--- src/rtl/alu_arbiter_pkg.sv ---
// Shared types for the two-requester ALU arbiter: function codes, FSM states, captured request.
// No logic; constants and types only.
// No flow control of its own.
package alu_arbiter_pkg;

    localparam int DATA_W = 8;

    typedef enum logic [2:0] {
        FN_NOP = 3'd0,
        FN_ADD = 3'd1,
        FN_SUB = 3'd2,
        FN_AND = 3'd3,
        FN_OR  = 3'd4,
        FN_XOR = 3'd5
    } func_t;

    typedef enum logic [1:0] {
        ST_IDLE = 2'd0,
        ST_EXEC = 2'd1,
        ST_RESP = 2'd2
    } state_t;

    typedef struct packed {
        logic [DATA_W-1:0] op1;
        logic [DATA_W-1:0] op2;
        logic [2:0]        func;
        logic              id;
    } req_t;

endpackage

--- src/rtl/alu_arbiter_alu.sv ---
// Combinational 8-bit ALU with zero/sign/signed-overflow flags.
// Latency: zero cycles.
// Backpressure: none, purely combinational.
module alu_arbiter_alu
    import alu_arbiter_pkg::*;
(
    input  logic [DATA_W-1:0] op1,
    input  logic [DATA_W-1:0] op2,
    input  logic [2:0]        func,
    output logic [DATA_W-1:0] result,
    output logic              zero,
    output logic              sign,
    output logic              ovf
);

    always_comb begin
        result = '0;
        ovf    = 1'b0;
        case (func)
            FN_ADD: begin
                result = op1 + op2;
                ovf    = (op1[DATA_W-1] == op2[DATA_W-1]) && (result[DATA_W-1] != op1[DATA_W-1]);
            end
            FN_SUB: begin
                result = op1 - op2;
                ovf    = (op1[DATA_W-1] != op2[DATA_W-1]) && (result[DATA_W-1] != op1[DATA_W-1]);
            end
            FN_AND:  result = op1 & op2;
            FN_OR:   result = op1 | op2;
            FN_XOR:  result = op1 ^ op2;
            default: ;  // unused codes yield a clean zero result
        endcase
    end

    assign zero = (result == '0);
    assign sign = result[DATA_W-1];

endmodule

--- src/rtl/alu_arbiter.sv ---
// Round-robin arbiter sharing one ALU between two requesters (IDLE -> EXEC -> RESP).
// Latency: rsp valid two cycles after the handshake; one operation per three cycles.
// Backpressure: ready is offered only in IDLE to a single winner; responses cannot be stalled.
module alu_arbiter
    import alu_arbiter_pkg::*;
(
    input  logic              clk,
    input  logic              reset,
    input  logic              req0_valid,
    input  logic [DATA_W-1:0] req0_op1,
    input  logic [DATA_W-1:0] req0_op2,
    input  logic [2:0]        req0_func,
    output logic              req0_ready,
    input  logic              req1_valid,
    input  logic [DATA_W-1:0] req1_op1,
    input  logic [DATA_W-1:0] req1_op2,
    input  logic [2:0]        req1_func,
    output logic              req1_ready,
    output logic              rsp0_valid,
    output logic              rsp1_valid,
    output logic [DATA_W-1:0] rsp_result,
    output logic              rsp_zero,
    output logic              rsp_sign,
    output logic              rsp_ovf,
    output logic              busy
);

    state_t            state;
    req_t              cap;
    logic              last_gnt;
    logic              gnt_id;
    logic              take;
    logic [DATA_W-1:0] alu_result;
    logic              alu_zero;
    logic              alu_sign;
    logic              alu_ovf;

    // Contention goes to whoever was not served last; a lone requester always wins.
    assign gnt_id     = (req0_valid && req1_valid) ? ~last_gnt : req1_valid;
    assign take       = (state == ST_IDLE) && !reset && (req0_valid || req1_valid);
    assign req0_ready = take && !gnt_id;
    assign req1_ready = take && gnt_id;
    assign busy       = (state != ST_IDLE);

    alu_arbiter_alu u_alu (
        .op1    (cap.op1),
        .op2    (cap.op2),
        .func   (cap.func),
        .result (alu_result),
        .zero   (alu_zero),
        .sign   (alu_sign),
        .ovf    (alu_ovf)
    );

    always_ff @(posedge clk) begin
        if (reset) begin
            state      <= ST_IDLE;
            cap        <= '0;
            last_gnt   <= 1'b1;
            rsp0_valid <= 1'b0;
            rsp1_valid <= 1'b0;
            rsp_result <= '0;
            rsp_zero   <= 1'b0;
            rsp_sign   <= 1'b0;
            rsp_ovf    <= 1'b0;
        end else begin
            rsp0_valid <= 1'b0;
            rsp1_valid <= 1'b0;
            case (state)
                ST_IDLE: begin
                    if (take) begin
                        cap.op1  <= gnt_id ? req1_op1  : req0_op1;
                        cap.op2  <= gnt_id ? req1_op2  : req0_op2;
                        cap.func <= gnt_id ? req1_func : req0_func;
                        cap.id   <= gnt_id;
                        state    <= ST_EXEC;
                    end
                end
                ST_EXEC: begin
                    rsp_result <= alu_result;
                    rsp_zero   <= alu_zero;
                    rsp_sign   <= alu_sign;
                    rsp_ovf    <= alu_ovf;
                    rsp0_valid <= !cap.id;
                    rsp1_valid <= cap.id;
                    state      <= ST_RESP;
                end
                ST_RESP: begin
                    last_gnt <= cap.id;
                    state    <= ST_IDLE;
                end
                default: state <= ST_IDLE;
            endcase
        end
    end

endmodule

--- config.mk ---
export PLATFORM = asap7
export DESIGN_NAME = alu_arbiter
export DESIGN_NICKNAME = d
export VERILOG_FILES = /design/src/rtl/alu_arbiter_pkg.sv /design/src/rtl/alu_arbiter_alu.sv /design/src/rtl/alu_arbiter.sv
export SDC_FILE = /design/constraint.sdc
export NUM_CORES = 1
export LEC_CHECK = 0
export BUFFER_PORTS_ARGS = -buffer_cell BUFx2_ASAP7_75t_R
export CAP_MARGIN = 20
export CORE_MARGIN = 0.5
export CORE_UTILIZATION = 30
export CORNER = BC
export DETAILED_ROUTE_END_ITERATION = 10
export SETUP_SLACK_MARGIN = 15.0
export SKIP_LAST_GASP = 1
export SLEW_MARGIN = 20
export SYNTH_ARGS = -nofsm -noshare
export SYNTH_HDL_FRONTEND = slang
export SYNTH_HIERARCHICAL = 1
export SYNTH_MINIMUM_KEEP_SIZE = 0
export SYNTH_SLANG_ARGS = --single-unit
--- constraint.sdc ---
# times in ps, capacitances in fF
create_clock -name clk -period 330 [get_ports clk]
set_input_delay 16.5 -clock clk [delete_from_list [all_inputs] [get_ports clk]]
set_output_delay 16.5 -clock clk [all_outputs]
set_load 2 [all_outputs]
* Yosys cells after proc, flatten, opt, wreduce, memory -nomap -nowiden *
Cells that the tools add are included.

word-level totals
  output and inout port bits = 16
  bits in registers = 36
  logic and storage cells = 55
  bits of input ports = 42

cells by class
  eq/ne operators = 12
  add/subtract/negate cells = 2
  reduce and logical (&&, ||, !) cells = 16
  bitwise logic cells = 5
  muxes and demuxes = 8

operators with widths
  cell                number
  $pmux 8 s5          1
  $mux 8              2
  $add 8x8->8         1
  $and 8x8->8         1
  $logic_not 8->1     1
  $or 8x8->8          1
  $sub 8x8->8         1
  $xor 8x8->8         1
  $logic_and 1x1->1   7
  $eq 3x2->1 const B  2
  $eq 3x3->1 const B  2
  $pmux 2 s2          1
  $eq 3x1->1 const B  1
  $logic_not 1->1     3
  $mux 3              1
  $ne 1x1->1          3
  $eq 2x1->1 const B  1
  $eq 2x2->1 const B  1
  $logic_not 2->1     1
  $mux 2              1
  $ne 2x2->1 const B  1
  $not 1->1           2
  $pmux 1 s2          1
  $reduce_and 2->1    1
  other kinds (5)     5

* Logic depth before layout (Yosys ltp) *
Gate-level depths: netlist (run 1).

  depth in word-level cells = 5
  mapped depth = 14
  mapped depth without buffers = 13

* Hierarchy *
The synthesis (run 1) kept the hierarchy.

modules (own cells, without submodules)
  module           area an instance (sq um)  instances  seq. area each (sq um)  cells an instance
  alu_arbiter      25.719                    1          10.498                  209
  alu_arbiter_alu  17.029                    1          0.000                   153

* Worst setup path after synthesis (run 1) *
OpenSTA, ideal clock, no wires.

  path kind = reg2reg
  start = register cap[4] (netlist name)
  end = register rsp_result[7]
  buffers on the path = 2
  cell stages (with the launch flop) = 15
  period minus slack after synthesis = 306.7 ps
  setup time = 15.2 ps
  arrival = 291.5 ps
  path slack = 23.3 ps
  data required time = 314.8 ps
  cells stage by stage = DFFHQNx1 -> INVx1 -> AND2x2 -> FAx1 -> INVx1 -> FAx1 -> INVx1 -> MAJx2 -> AND2x2 -> OA222x2 -> XOR2x2 -> AO221x1 -> BUFx6f -> BUFx2 -> OA211x2

between the ends
  longest elaborated chain between the ends = 2
  elaborated cells on any way between the ends = 3
  those cells by class = 2 x add/sub; 1 x mux

RTL lines
  element                                            RTL line                                      RTL
  $sub 8x8->8 / $add 8x8->8 (equally long branches)  alu_arbiter_alu.sv:25, alu_arbiter_alu.sv:21
  $pmux 8 s5 (*)                                     alu_arbiter_alu.sv:19                         case (func)
  named net alu_sign                                 alu_arbiter.sv:35                             logic alu_sign;
  end signal: assignment                             alu_arbiter.sv:80                             rsp_result <= alu_result;
  end: declaration                                   alu_arbiter.sv:21                             output logic [DATA_W-1:0] rsp_result,

Mark *: on every way through the listed nets, which the timed path passes. The rest lies on a longest branch.
A chain may end at the register's enable or synchronous reset.

* Worst setup path in the final report (run 1) *
  start = register cap[4] (netlist name)
  end = register rsp_zero

between the ends
  longest elaborated chain between the ends = 3
  elaborated cells on any way between the ends = 7
  those cells by class = 2 x add/sub; 1 x mux; 3 x bitwise; 1 x reduce/logical

RTL lines
  element                                            RTL line                                      RTL
  $sub 8x8->8 / $add 8x8->8 (equally long branches)  alu_arbiter_alu.sv:25, alu_arbiter_alu.sv:21
  $pmux 8 s5 (*)                                     alu_arbiter_alu.sv:19
  named net alu_sign                                 alu_arbiter.sv:35
  $logic_not 8->1 (*)                                alu_arbiter_alu.sv:35                         assign zero = (result == '0);
  named net alu_zero                                 alu_arbiter.sv:34                             logic alu_zero;
  end signal: assignment                             alu_arbiter.sv:81                             rsp_zero <= alu_zero;
  end: declaration                                   alu_arbiter.sv:22                             output logic rsp_zero,

Marked as above.

==> results of run 1 <==
-- repair_timing --
action	4_1_cts	5_1_grt
hold buffers	3	0
setup buffers	0	1
endpoints found under the hold margin	2	0
setup endpoints to repair	0	1
gates resized for setup	0	1
-- layout by cell type, fill, tap and decap left out, types with 4 or more instances in the layout --
| master | netlist | final |
|---|---|---|
| INVx1 | 59 | 59 |
| AND2x2 | 11 | 11 |
| BUFx4 | 0 | 5 |
| AO221x1 | 5 | 4 |
| OAI21x1 | 4 | 4 |
| AO21x1 | 44 | 44 |
| OR2x2 | 4 | 4 |
| AND3x1 | 11 | 11 |
| BUFx2 | 16 | 60 |
| AO22x1 | 5 | 5 |
| BUFx3 | 4 | 8 |
| OA211x2 | 54 | 54 |
| OR3x1 | 9 | 9 |
| DFFHQNx1 | 36 | 36 |
| MAJx2 | 5 | 5 |
| NAND2x1 | 31 | 31 |
| XOR2x2 | 7 | 7 |
-- cell type report --
class | count | share of cell area
Timing Repair Buffer | 68 | 0.106
Clock buffer | 7 | 0.0156
Sequential cell | 36 | 0.220
Clock inverter | 1 | 0.00152
Tap cell | 88 | 0.0537
Inverter | 62 | 0.0576
Multi-Input combinational cell | 232 | 0.546
-- routing by layer --
| metal | GRT usage | vias up |
|---|---|---|
| M1 | - | 1336 |
| M2 | 0.151 | 1738 |
| M3 | 0.126 | 182 |
| M4 | 0.0135 | 34 |
| M5 | 0.0174 | 0 |
| M6 | 0 | 0 |
| M7 | 0 | - |
-- logic make-up (layout without fill, tap and decap cells) --
group / after synthesis / after routing / share of synthesized area
flops: 36 / 36 / 0.246
compound gates: 135 / 135 / 0.362
xor+xnor: 13 / 13 / 0.0498
simple gates: 76 / 76 / 0.169
buf+inv: 94 / 138 / 0.144
fa+ha+maj: 8 / 8 / 0.0297
-- critical path, stage by stage (launching register included) --
cell and delay [ps]:
DFFHQNx1 42, INVx1 16, AND2x2 22, FAx1 15, INVx1 16, FAx1 30
INVx1 13, MAJx2 24, AND2x2 15, OA222x2 25, XOR2x2 25, AO221x2 26
NOR3x2 11, OA211x2 22
-- power groups by stage --
stage	Sequential, mW	Combinational (mW)	Clock, mW
floorplan	0.204	0.263	0
global placement	0.205	0.277	0
detailed placement	0.205	0.278	0
CTS	0.199	0.280	0.111
global route	0.200	0.293	0.117
finish	0.199	0.281	0.109
-- worst min-delay path by stage --
stage / endpoint / cells past startpoint
after floorplan: state[0] / 1
after global placement: state[0] / 2
after detailed placement: state[0] / 2
after CTS: cap[3] / 3
after global routing: cap[3] / 3
final: cap[2] / 3
-- through the flow --
step / area (um^2) / total power [mW] / std cells / worst slack, ps
after floorplan: 42.7 / 0.467 / 362 / 23.3
after global placement: 46.7 / 0.482 / 482 / 20.1
after detailed placement: 46.7 / 0.483 / 482 / 17.6
after CTS: 47.7 / 0.591 / 493 / 22.0
after global routing: 47.8 / 0.610 / 494 / 16.5
final: 47.8 / 0.589 / 494 / 25.0
==> results.md, run 1 <==
- Status: finished clean
- Syn nets: slightly above 400
- Hold path start: req0_func[1]
- Worst endpoint data arrival time: around 340 ps
- FF-to-FF setup slack: 25 ps
- Commonest cells in the synthesized netlist: INVx1, OA211x2, AO21x1, DFFHQNx1, NAND2x1
- Share of cells above drive strength 1: 0.446
- Worst EP required: ~370 ps
- Routability congestion estimate from global placement: about 0.58
- Most frequent cell after synthesis: INVx1
- Routed M3 length: between 300 and 400 um
- YS warnings: 33
- Int Pwr: around 380 uW
- Initial Utilization: 0.303
- Synth top area cells: DFFHQNx1, OA211x2, AO21x1
- Core area: roughly 140 um^2
- Row cnt: 44
- Multi-input gate area: approximately 26 um^2
- R2R depth: 13
- Clock root buffer master: BUFx4
- Area Growth Syn to Fin: 11.8%
- Max Freq: between 3000 and 4000 MHz
- CTS tree: done
- Detail Route Antenna Nets: 0
- DRT Pass-1 Iters: 3
- Crit path from: cap[4]
- Share of Yosys cell area claimed by the top area cell type: 0.246
- Largest net degree at the start of global routing: 33
- Unrepaired setup endpoints after global routing: no
- Post-synthesis sequential area ratio: 0.246
- Critical Path Fanout Max: 5
- Synth area leader: DFFHQNx1
- Synth Flop Type: DFFHQNx1
- Hold Crit Class: primary input to flop
- Fin nets: 450
- Overall Global Routing Usage: 0.0635
- Post-layout util: 0.339
- Clk_skew: about 2.7 ps
- Setup TNS: 0 ps
- Final cycle utilization of the critical path: 0.924
- Startpoint Class: flop
- Worst r2r dst: rsp_zero
- Fin crit period: 305 ps
- IO buf count: 57
- Vias in the first global route: 3,169
- Num ports: 58
- Max-slew violation count: 0
- DRC viols: 0
- Syn_area_per_cell: 0.118 um^2
- Comb power frac: 0.476
- Flop pwr share: 0.338
- Chip Height: about 13 um
- Fillers: 673
- Routed length on M2: between 300 and 400 um
- Actual slew at the worst max-slew pin: between 100 and 150 ps
- Htree depth: 2
- Sw power: around 210 uW
- Detailed Route Iter0 Violations: 90
- Switching share of power: 0.354
- Synth async-reset ratio: 0
- Element type at the critical path end: flop
- Largest Register: cap
- Grt ovf: 0
- Power per cell area: approximately 12,000 nW/um^2
- Worst Setup EP: rsp_zero
- Netlist Area Pre-Place: about 43 um^2
- R2r startpoint: cap[4]
- Leakage: around 30 nW
- Inserted Clock Buffers: 5
- First-pass GRT wire length: between 1000 and 1500 um
- Largest register FFs: 20
- Fin. Hold Viols: 0
- FF+latch area: 10.5 um^2
- Post-synthesis cell type count: 45
- Max clock buf depth: 2
- Critical path class: flop to flop
- WL final: slightly above 800 um
- Top sig layer: M5
- Clock slew at reported path FFs: roughly 17 ps
- Width of the die: around 13 um
- Max-slew headroom: 0.612
- Largest registers: cap (20), rsp_result (8), state (2)
- Max cap viols: 0
- # diodes: 0
- Final Hold Slack: about 6.6 ps
- Area of the die: around 170 um^2
- Clock Sinks: 36
- Vias: ~3,300
- Final setup violation count: 0
- Mapped Cells: between 300 and 400
- Peak supply drop: 2.47 mV
- DR WL M4: ~52 um
- Worst-skew pair later-pin latency: ~42 ps
- Clock power share: 0.186
- Flops & latches, synth: 36
- DR vias/cell: between 6 and 7
- Avg WL per Cell: roughly 1.7 um
- Detailed Place HPWL: around 670 um
No activity file was read; power rests on OpenSTA's default activity.
==> inputs of run 2 (changes only) <==
--- a/config.mk
+++ b/config.mk
@@ -16,6 +16,4 @@
 export SLEW_MARGIN = 20
 export SYNTH_ARGS = -nofsm -noshare
 export SYNTH_HDL_FRONTEND = slang
-export SYNTH_HIERARCHICAL = 1
-export SYNTH_MINIMUM_KEEP_SIZE = 0
 export SYNTH_SLANG_ARGS = --single-unit
==> run 2 against run 1 <==
Net effect: combinational power fell by 12%; non-clock buffer count shrank 5; largest power group unchanged; first-iteration DRC count down 29%; hold slack got worse by 4.5 ps; via count fell by 8.9%; cell count shrank 6.3%; register-to-register slack improved by 7 ps; worst setup slack better by 7.4 ps; clock power grew 37%; sequential share of layout area is 0.30 points higher; clock skew rose by 0.56 ps.
==> results.md, run 2 <==
- Peak supply drop: 2.96 mV (was 2.47 mV)
- Flops & latches, synth: 35 (was 36)
- Fin crit period: 298 ps (was 305 ps)
- Post-Place Cells: 454 (was 482)
- First-pass GRT wire length: 1290 um (was 1390 um)
- Post-CTS sizing: 0 (unchanged)
- Critical path's slowest cell: DFFHQNx1 (unchanged)
- Most frequent cells in the layout: BUFx2, INVx1, NAND2x1 (was BUFx2, INVx1, OA211x2)
- IO buf count: 57 (unchanged)
- Core area: 130 um^2 (was 141 um^2)
- Share of cells above drive strength 1: 0.467 (was 0.446)
- Post-route cell area: 45.9 um^2 (was 47.8 um^2)
- Largest register FFs: 20 (unchanged)
- CP Cell Sequence: NOR2x1 > FAx1 > INVx1 > FAx1 > AO21x1 > AO22x1 > XNOR2x1 > OA33x2 > OA211x2 > AND4x1 > AO33x2 (was INVx1 > AND2x2 > FAx1 > INVx1 > FAx1 > INVx1 > MAJx2 > AND2x2 > OA222x2 > XOR2x2 > AO221x2 > NOR3x2 > OA211x2)
- Fillers: 669 (was 673)
- Mapped Cells: 335 (was 362)
- Synth area leader: DFFHQNx1 (unchanged)
- Most common cell after layout, fill and taps aside: BUFx2 (unchanged)
- Synth async-reset ratio: 0 (unchanged)
- Most frequent cell after synthesis: INVx1 (unchanged)
- Final cycle utilization of the critical path: 0.902 (was 0.924)
- Clock slew at reported path FFs: 18 ps (was 17 ps)
- Fin. Hold Viols: 0 (unchanged)
- Setup TNS: 0 ps (unchanged)
- Commonest cells in the synthesized netlist: INVx1, NAND2x1, DFFHQNx1, AND2x2, AO21x1 (was INVx1, OA211x2, AO21x1, DFFHQNx1, NAND2x1)
- Syn_area_per_cell: 0.120 um^2 (was 0.118 um^2)
- Status: finished clean (unchanged)
- Largest Register: cap (unchanged)
- Actual slew at the worst max-slew pin: 123 ps (was 124 ps)
- Inserted Clock Buffers: 5 (unchanged)
- Max-slew headroom: 0.616 (was 0.612)
- Worst-skew pair later-pin latency: 42 ps (about the same)
- # diodes: 0 (unchanged)
- Row cnt: 42 (was 44)
- Crit-path leading delay family: compound AO/OA/AOI/OAI gates (unchanged)
- Hold Crit Class: primary input to flop (unchanged)
- Post-synthesis sequential area ratio: 0.254 (was 0.246)
- Vias: 2,998 (was 3,290)
- Initial Utilization: 0.308 (was 0.303)
- Clock Sinks: 35 (was 36)
- Max incr delay on CP: 51 ps (was 42 ps)
- CP most frequent cell: FAx1 (was INVx1)
- Synth Flop Type: DFFHQNx1 (unchanged)
- Overall Global Routing Usage: 0.0612 (was 0.0635)
- Worst EP required: 363 ps (was 370 ps)
- Max clock buf depth: 2 (unchanged)
- Width of the die: 12.6 um (was 12.9 um)
- Chip Height: 12.6 um (was 12.9 um)
- Post-synthesis cell type count: 44 (was 45)
- Multi-input gate area: 25.3 um^2 (was 26.1 um^2)
- Critical Path Fanout Max: 5 (unchanged)
- Detailed Route Iter0 Violations: 64 (was 90)
- Leakage: 29.5 nW (was 30.0 nW)
- Final setup violation count: 0 (unchanged)
- Detailed Place HPWL: 624 um (was 667 um)
- Vias in the first global route: 2,792 (was 3,169)
- Netlist Area Pre-Place: 40.2 um^2 (was 42.7 um^2)
- Clk_skew: 3.24 ps (was 2.68 ps)
- Largest registers: cap (20), rsp_result (8), state (2) (unchanged)
- Area Growth Syn to Fin: 14.0% (was 11.8%)
- Largest net degree at the start of global routing: 30 (was 33)
- Synth top area cells: DFFHQNx1, OA211x2, NAND2x1 (was DFFHQNx1, OA211x2, AO21x1)
- WL final: 793 um (was 830 um)
- Detail Route Antenna Nets: 0 (unchanged)
- DRT Pass-1 Iters: 4 (was 3)
- Fin nets: 423 (was 450)
- Area of the die: 158 um^2 (was 167 um^2)
- Num ports: 58 (unchanged)
- FF+latch area: 10.2 um^2 (was 10.5 um^2)
- Max-slew violation count: 0 (unchanged)
- Clock root buffer master: BUFx4 (unchanged)
- Share of Yosys cell area claimed by the top area cell type: 0.254 (was 0.246)
- DRC viols: 0 (unchanged)
- Grt ovf: 0 (unchanged)
- Postcts setup bufs: 0 (unchanged)
- Max cap viols: 0 (unchanged)
- CTS tree: done (unchanged)
- DR vias/cell: 6.48 (was 6.66)
- Non-Filler Instances: 463 (was 494)
- Max Freq: 3360 MHz (was 3280 MHz)
- CP bufs+invs: 1 (was 3)
- Critical path class: flop to flop (unchanged)
- YS warnings: 1 (was 33)
- Worst endpoint data arrival time: 330 ps (was 345 ps)
- Element type at the critical path end: flop (unchanged)
- Routability congestion estimate from global placement: 0.563 (was 0.579)
- Unrepaired setup endpoints after global routing: no (unchanged)
- Htree depth: 2 (unchanged)
- Power per cell area: 13,200 nW/um^2 (was 12,300 nW/um^2)
- Startpoint Class: flop (unchanged)
- Placed Area: 44.6 um^2 (was 46.7 um^2)
- Avg WL per Cell: 1.71 um (was 1.68 um)
- Hold buffers post-CTS: 1 (was 3)
- Syn nets: 380 (was 407)
## run 2: cell types whose count changed in the layout (fill, tap and decap cells not counted), moves of 4 or more
cell	change
INVx1	-20
OA211x2	-21
NOR2x1	+5
AND2x2	+23
BUFx3	-4
NAND2x1	+5
AO21x1	-10
XOR2x2	-4
## run 2: final cells by class
class / instances / share of cell area
clock buffers: 8 / 0.0258
inverters: 42 / 0.0442
multi-input cells: 231 / 0.551
flip-flops and latches: 35 / 0.223
well taps: 84 / 0.0534
repair buffers: 63 / 0.103
## run 2: power by group
group	total, mW	switching, mW	internal (mW)
clock network	0.149	0.0580	0.0910
logic	0.247	0.115	0.132
registers	0.210	0.0261	0.184
total	0.606	0.199	0.407
## run 2: path summary, 6_finish.rpt
| path | slack [ps] | cells after the start | start | endpoint |
|---|---|---|---|---|
| worst min register to register | 43 | 1 | rsp_result[2] | rsp_result[2] |
| worst min-delay path | 2 | 3 | reset | rsp_result[2] |
| worst max register to register | 32 | 11 | cap[4] | rsp_zero |
| worst max-delay path | 32 | 11 | cap[4] | rsp_zero |
## run 2: cells by family (layout without fill, tap and decap cells)
logic type / count (synthesis) / after routing / share of synthesized area
AOI/OAI and AO/OA: 102 / 102 / 0.297
xor gates and xnor gates: 15 / 15 / 0.0620
adders and majority gates: 10 / 10 / 0.0381
buffers and inverters: 69 / 113 / 0.118
DFF: 35 / 35 / 0.254
and+or+nand+nor: 104 / 104 / 0.231
## run 2: tightest hold or removal path, stage by stage
cell and delay (ps):
BUFx2 10, BUFx2 19, AOI211x1 9
## run 2: per-stage QoR
stage	hold slack, ps	util	setup WS (ps)	power (mW)
final	2.16	0.352	32.3	0.606
after global routing	2.43	0.352	24.1	0.625
after CTS	2.67	0.352	34.2	0.608
after detailed placement	36.9	0.342	32.2	0.462
after global placement	37.2	0.342	37.1	0.461
after floorplan	31.1	-	39.8	0.438
## run 2: routing by layer
| layer | up-vias | track usage | wire length [um] |
|---|---|---|---|
| M7 | - | 0 | 0 |
| M6 | 0 | 0 | 0 |
| M5 | 0 | 0.0135 | 16 |
| M4 | 27 | 0.0142 | 51 |
| M3 | 156 | 0.117 | 376 |
| M2 | 1595 | 0.152 | 348 |
| M1 | 1220 | - | - |
==> inputs of run 3 (changes only) <==
--- a/config.mk
+++ b/config.mk
@@ -5,6 +5,7 @@
 export SDC_FILE = /design/constraint.sdc
 export NUM_CORES = 1
 export LEC_CHECK = 0
+export ABC_AREA = 1
 export BUFFER_PORTS_ARGS = -buffer_cell BUFx2_ASAP7_75t_R
 export CAP_MARGIN = 20
 export CORE_MARGIN = 0.5
==> run 3 against run 2 <==
Net effect: clock skew shrank 0.41 ps; cell count rose by 7.6%; non-clock buffer count rose by 7; design area up 4.5%; sequential share of layout area shrank 0.97 points; critical path depth is 1 higher; wire length is 3.8% lower; register-to-register slack gained 22 ps; hold slack worse by 0.25 ps; combinational power shrank 25%; critical endpoint unchanged; highest routed layer unchanged.
==> results.md, run 3 <==
- Status: finished clean (unchanged)
- First-pass GRT wire length: 1280 um (was 1290 um)
- Post-synthesis cell type count: 35 (was 44)
- Max incr delay on CP: 63 ps (was 51 ps)
- Unrepaired setup endpoints after global routing: no (unchanged)
- Post-synthesis sequential area ratio: 0.244 (was 0.254)
- Peak supply drop: 2.21 mV (was 2.96 mV)
- IO buf count: 57 (unchanged)
- Sw power: 173 uW (was 199 uW)
- Synth top area cells: DFFHQNx1, NOR2x1, OAI21x1 (was DFFHQNx1, OA211x2, NAND2x1)
- Leakage: 29.3 nW (was 29.5 nW)
- Post-synthesis simple-gate area fraction: 0.302 (was 0.231)
- CP bufs+invs: 1 (unchanged)
- Clock Sinks: 35 (unchanged)
- Max Freq: 3630 MHz (was 3360 MHz)
- Routed length on M2: 332 um (was 348 um)
- Flop pwr share: 0.411 (was 0.346)
- Routed M3 length: 371 um (was 376 um)
- Share of cells above drive strength 1: 0.330 (was 0.467)
- YS warnings: 1 (unchanged)
- DR vias/cell: 5.93 (was 6.48)
- Routability congestion estimate from global placement: 0.561 (was 0.563)
- Num ports: 58 (unchanged)
- Grt ovf: 0 (unchanged)
- Detail Route Antenna Nets: 0 (unchanged)
- Clock slew at reported path FFs: 16 ps (was 18 ps)
- Worst endpoint data arrival time: 315 ps (was 330 ps)
- Final setup violation count: 0 (unchanged)
- CP most frequent cell: NAND2x1 (was FAx1)
- DRC viols: 0 (unchanged)
- Critical Path Fanout Max: 5 (unchanged)
- Max-slew headroom: 0.629 (was 0.616)
- Int Pwr: 301 uW (was 407 uW)
- Most common cell after layout, fill and taps aside: BUFx2 (unchanged)
- Fin crit period: 275 ps (was 298 ps)
- Syn nets: 403 (was 380)
- Area of the die: 164 um^2 (was 158 um^2)
- Switching share of power: 0.365 (was 0.328)
- Power per cell area: 9890 nW/um^2 (was 13,200 nW/um^2)
- DRT Pass-1 Iters: 3 (was 4)
- Flops & latches, synth: 35 (unchanged)
- XOR/XNOR Fraction of Synth Area: 0.0321 (was 0.0620)
- Largest register FFs: 20 (unchanged)
- Final Power: 474 uW (was 606 uW)
- Startpoint Class: flop (unchanged)
- Worst-skew pair later-pin latency: 42 ps (about the same)
- Fillers: 657 (was 669)
- Overall Global Routing Usage: 0.0602 (was 0.0612)
- Vias: 2,954 (was 2,998)
- Syn_area_per_cell: 0.117 um^2 (was 0.120 um^2)
- Critical path depth in cells: 12 (was 11)
- Worst EP required: 370 ps (was 363 ps)
- CTS tree: done (unchanged)
- Initial Utilization: 0.307 (was 0.308)
- Max clock buf depth: 2 (unchanged)
- Largest registers: cap (20), rsp_result (8), state (2) (unchanged)
- Detailed Place HPWL: 641 um (was 624 um)
- Max cap viols: 0 (unchanged)
- Avg WL per Cell: 1.53 um (was 1.71 um)
- WL final: 763 um (was 793 um)
- Netlist Area Pre-Place: 41.8 um^2 (was 40.2 um^2)
- Vias in the first global route: 2,909 (was 2,792)
- Largest Register: cap (unchanged)
- CP Cell Sequence: NOR2x1 > FAx1 > INVx1 > FAx1 > OAI21x1 > AOI21x1 > NAND2x1 > NOR3x1 > NAND2x1 > NOR2x1 > NAND2x1 > AOI21x1 (was NOR2x1 > FAx1 > INVx1 > FAx1 > AO21x1 > AO22x1 > XNOR2x1 > OA33x2 > OA211x2 > AND4x1 > AO33x2)
- GR Util M4: 0.0164 (was 0.0142)
- Synth Flop Type: DFFHQNx1 (unchanged)
- Fin nets: 457 (was 423)
- Clock power share: 0.200 (was 0.246)
- M3 Use GR: 0.119 (was 0.117)
- Synth async-reset ratio: 0 (unchanged)
- Core area: 136 um^2 (was 130 um^2)
- Critical path's slowest cell: FAx1 (was DFFHQNx1)
- Hold Crit Depth: 3 (unchanged)
- Critical path class: flop to flop (unchanged)
- FF-to-FF setup slack: 55 ps (was 32 ps)
- Chip Height: 12.8 um (was 12.6 um)
- Most frequent cells in the layout: BUFx2, NOR2x1, INVx1 (was BUFx2, INVx1, NAND2x1)
- Max-slew violation count: 0 (unchanged)
- # diodes: 0 (unchanged)
- Post-CTS sizing: 0 (unchanged)
- Width of the die: 12.8 um (was 12.6 um)
- Area share of fa/ha/maj cells after synthesis: 0.0178 (was 0.0381)
- Element type at the critical path end: flop (unchanged)
- Grt M2 use: 0.141 (was 0.152)
- Comb power frac: 0.390 (was 0.408)
- Synth area leader: DFFHQNx1 (unchanged)
- Setup TNS: 0 ps (unchanged)
- Largest family of logic cells by synthesized area: simple AND/OR/NAND/NOR gates (was compound AO/OA/AOI/OAI gates)
- Crit-path leading delay family: adder cells (was compound AO/OA/AOI/OAI gates)
- Top Usage Layer GRT: M2 (unchanged)
- Most frequent cell after synthesis: NOR2x1 (was INVx1)
- Detailed Route Iter0 Violations: 75 (was 64)
- R2R depth: 12 (was 11)
- Area Growth Syn to Fin: 14.8% (was 14.0%)
- Mapped Cells: 358 (was 335)
- Fin. Hold Viols: 0 (unchanged)
- Htree depth: 2 (unchanged)
- Commonest cells in the synthesized netlist: NOR2x1, INVx1, DFFHQNx1, NAND2x1 (was INVx1, NAND2x1, DFFHQNx1, AND2x2, AO21x1)
- Share of Yosys cell area claimed by the top area cell type: 0.244 (was 0.254)
- Hold Crit Class: primary input to flop (unchanged)
- Compound-cell area share of the yosys netlist: 0.295 (was 0.297)
- Inserted Clock Buffers: 5 (unchanged)
- Clock root buffer master: BUFx4 (unchanged)
- Actual slew at the worst max-slew pin: 119 ps (was 123 ps)
- DR WL M4: 39 um (was 51 um)
- Clk_skew: 2.82 ps (was 3.24 ps)
- Final cycle utilization of the critical path: 0.834 (was 0.902)
- Largest net degree at the start of global routing: 25 (was 30)
- Row cnt: 43 (was 42)
-- run 3: cell types whose count changed after synthesis, moves of 7 or more --
cell / delta
AO21x1: -18
OA211x2: -30
INVx2: +8
NOR2x1: +43
AO221x1: +16
AOI21x1: +23
OAI21x1: +25
OR3x1: -7
-- run 3: final cells by class --
cell class,count,area [um^2],share of cell area
multi-input cells,250,27.0,0.563
clock buffers,6,0.583,0.0122
inverters,50,2.39,0.0499
repair buffers,70,5.19,0.108
well taps,86,2.51,0.0523
flip-flops and latches,35,10.2,0.213
clock inverters,1,0.0729,0.00152
-- run 3: timing repair --
item	4_1_cts	5_1_grt
setup buffers	0	0
endpoints found under the setup margin	0	0
endpoints found under the hold margin	3	6
hold buffers	1	6
-- run 3: per-stage QoR --
step	hold slack (ps)	utilization	std cells	area, um^2	worst slack, ps
floorplan	29.4	-	358	41.8	59.8
global placement	38.6	0.344	484	46.8	52.7
detailed placement	39.6	0.344	484	46.8	47.0
CTS	0.181	0.349	492	47.5	52.9
global route	0.521	0.352	498	47.9	40.4
finish	1.90	0.352	498	47.9	54.7
-- run 3: path summary, 6_finish.rpt --
path                       from            end
setup / recovery         cap[4]       rsp_zero
hold / removal      req1_op2[4]         cap[8]
setup reg to reg         cap[4]       rsp_zero
hold reg to reg   rsp_result[6]  rsp_result[6]
-- run 3: power by group through the flow --
stage	clock network [mW]	registers (mW)	logic [mW]
floorplan	0	0.193	0.167
global placement	0	0.200	0.183
detailed placement	0	0.200	0.184
CTS	0.0971	0.195	0.185
global route	0.102	0.196	0.194
finish	0.0946	0.195	0.185
-- run 3: logic make-up after synthesis --
kind of cell,count (synthesis)
buf+inv,73
compound gates,103
simple gates,135
fa+ha+maj,4
flops,35
xor+xnor,8
-- run 3: tightest hold or removal path, stage by stage --
cell and delay [ps]:
BUFx2 10, AO221x1 15, AND2x2 14
-- run 3: layer usage --
layer | share of wire | vias to the layer above
M6 | 0 | 0
M7 | 0 | -
M5 | 0.026 | 0
M1 | - | 1265
M4 | 0.051 | 33
M2 | 0.44 | 1544
M3 | 0.49 | 112
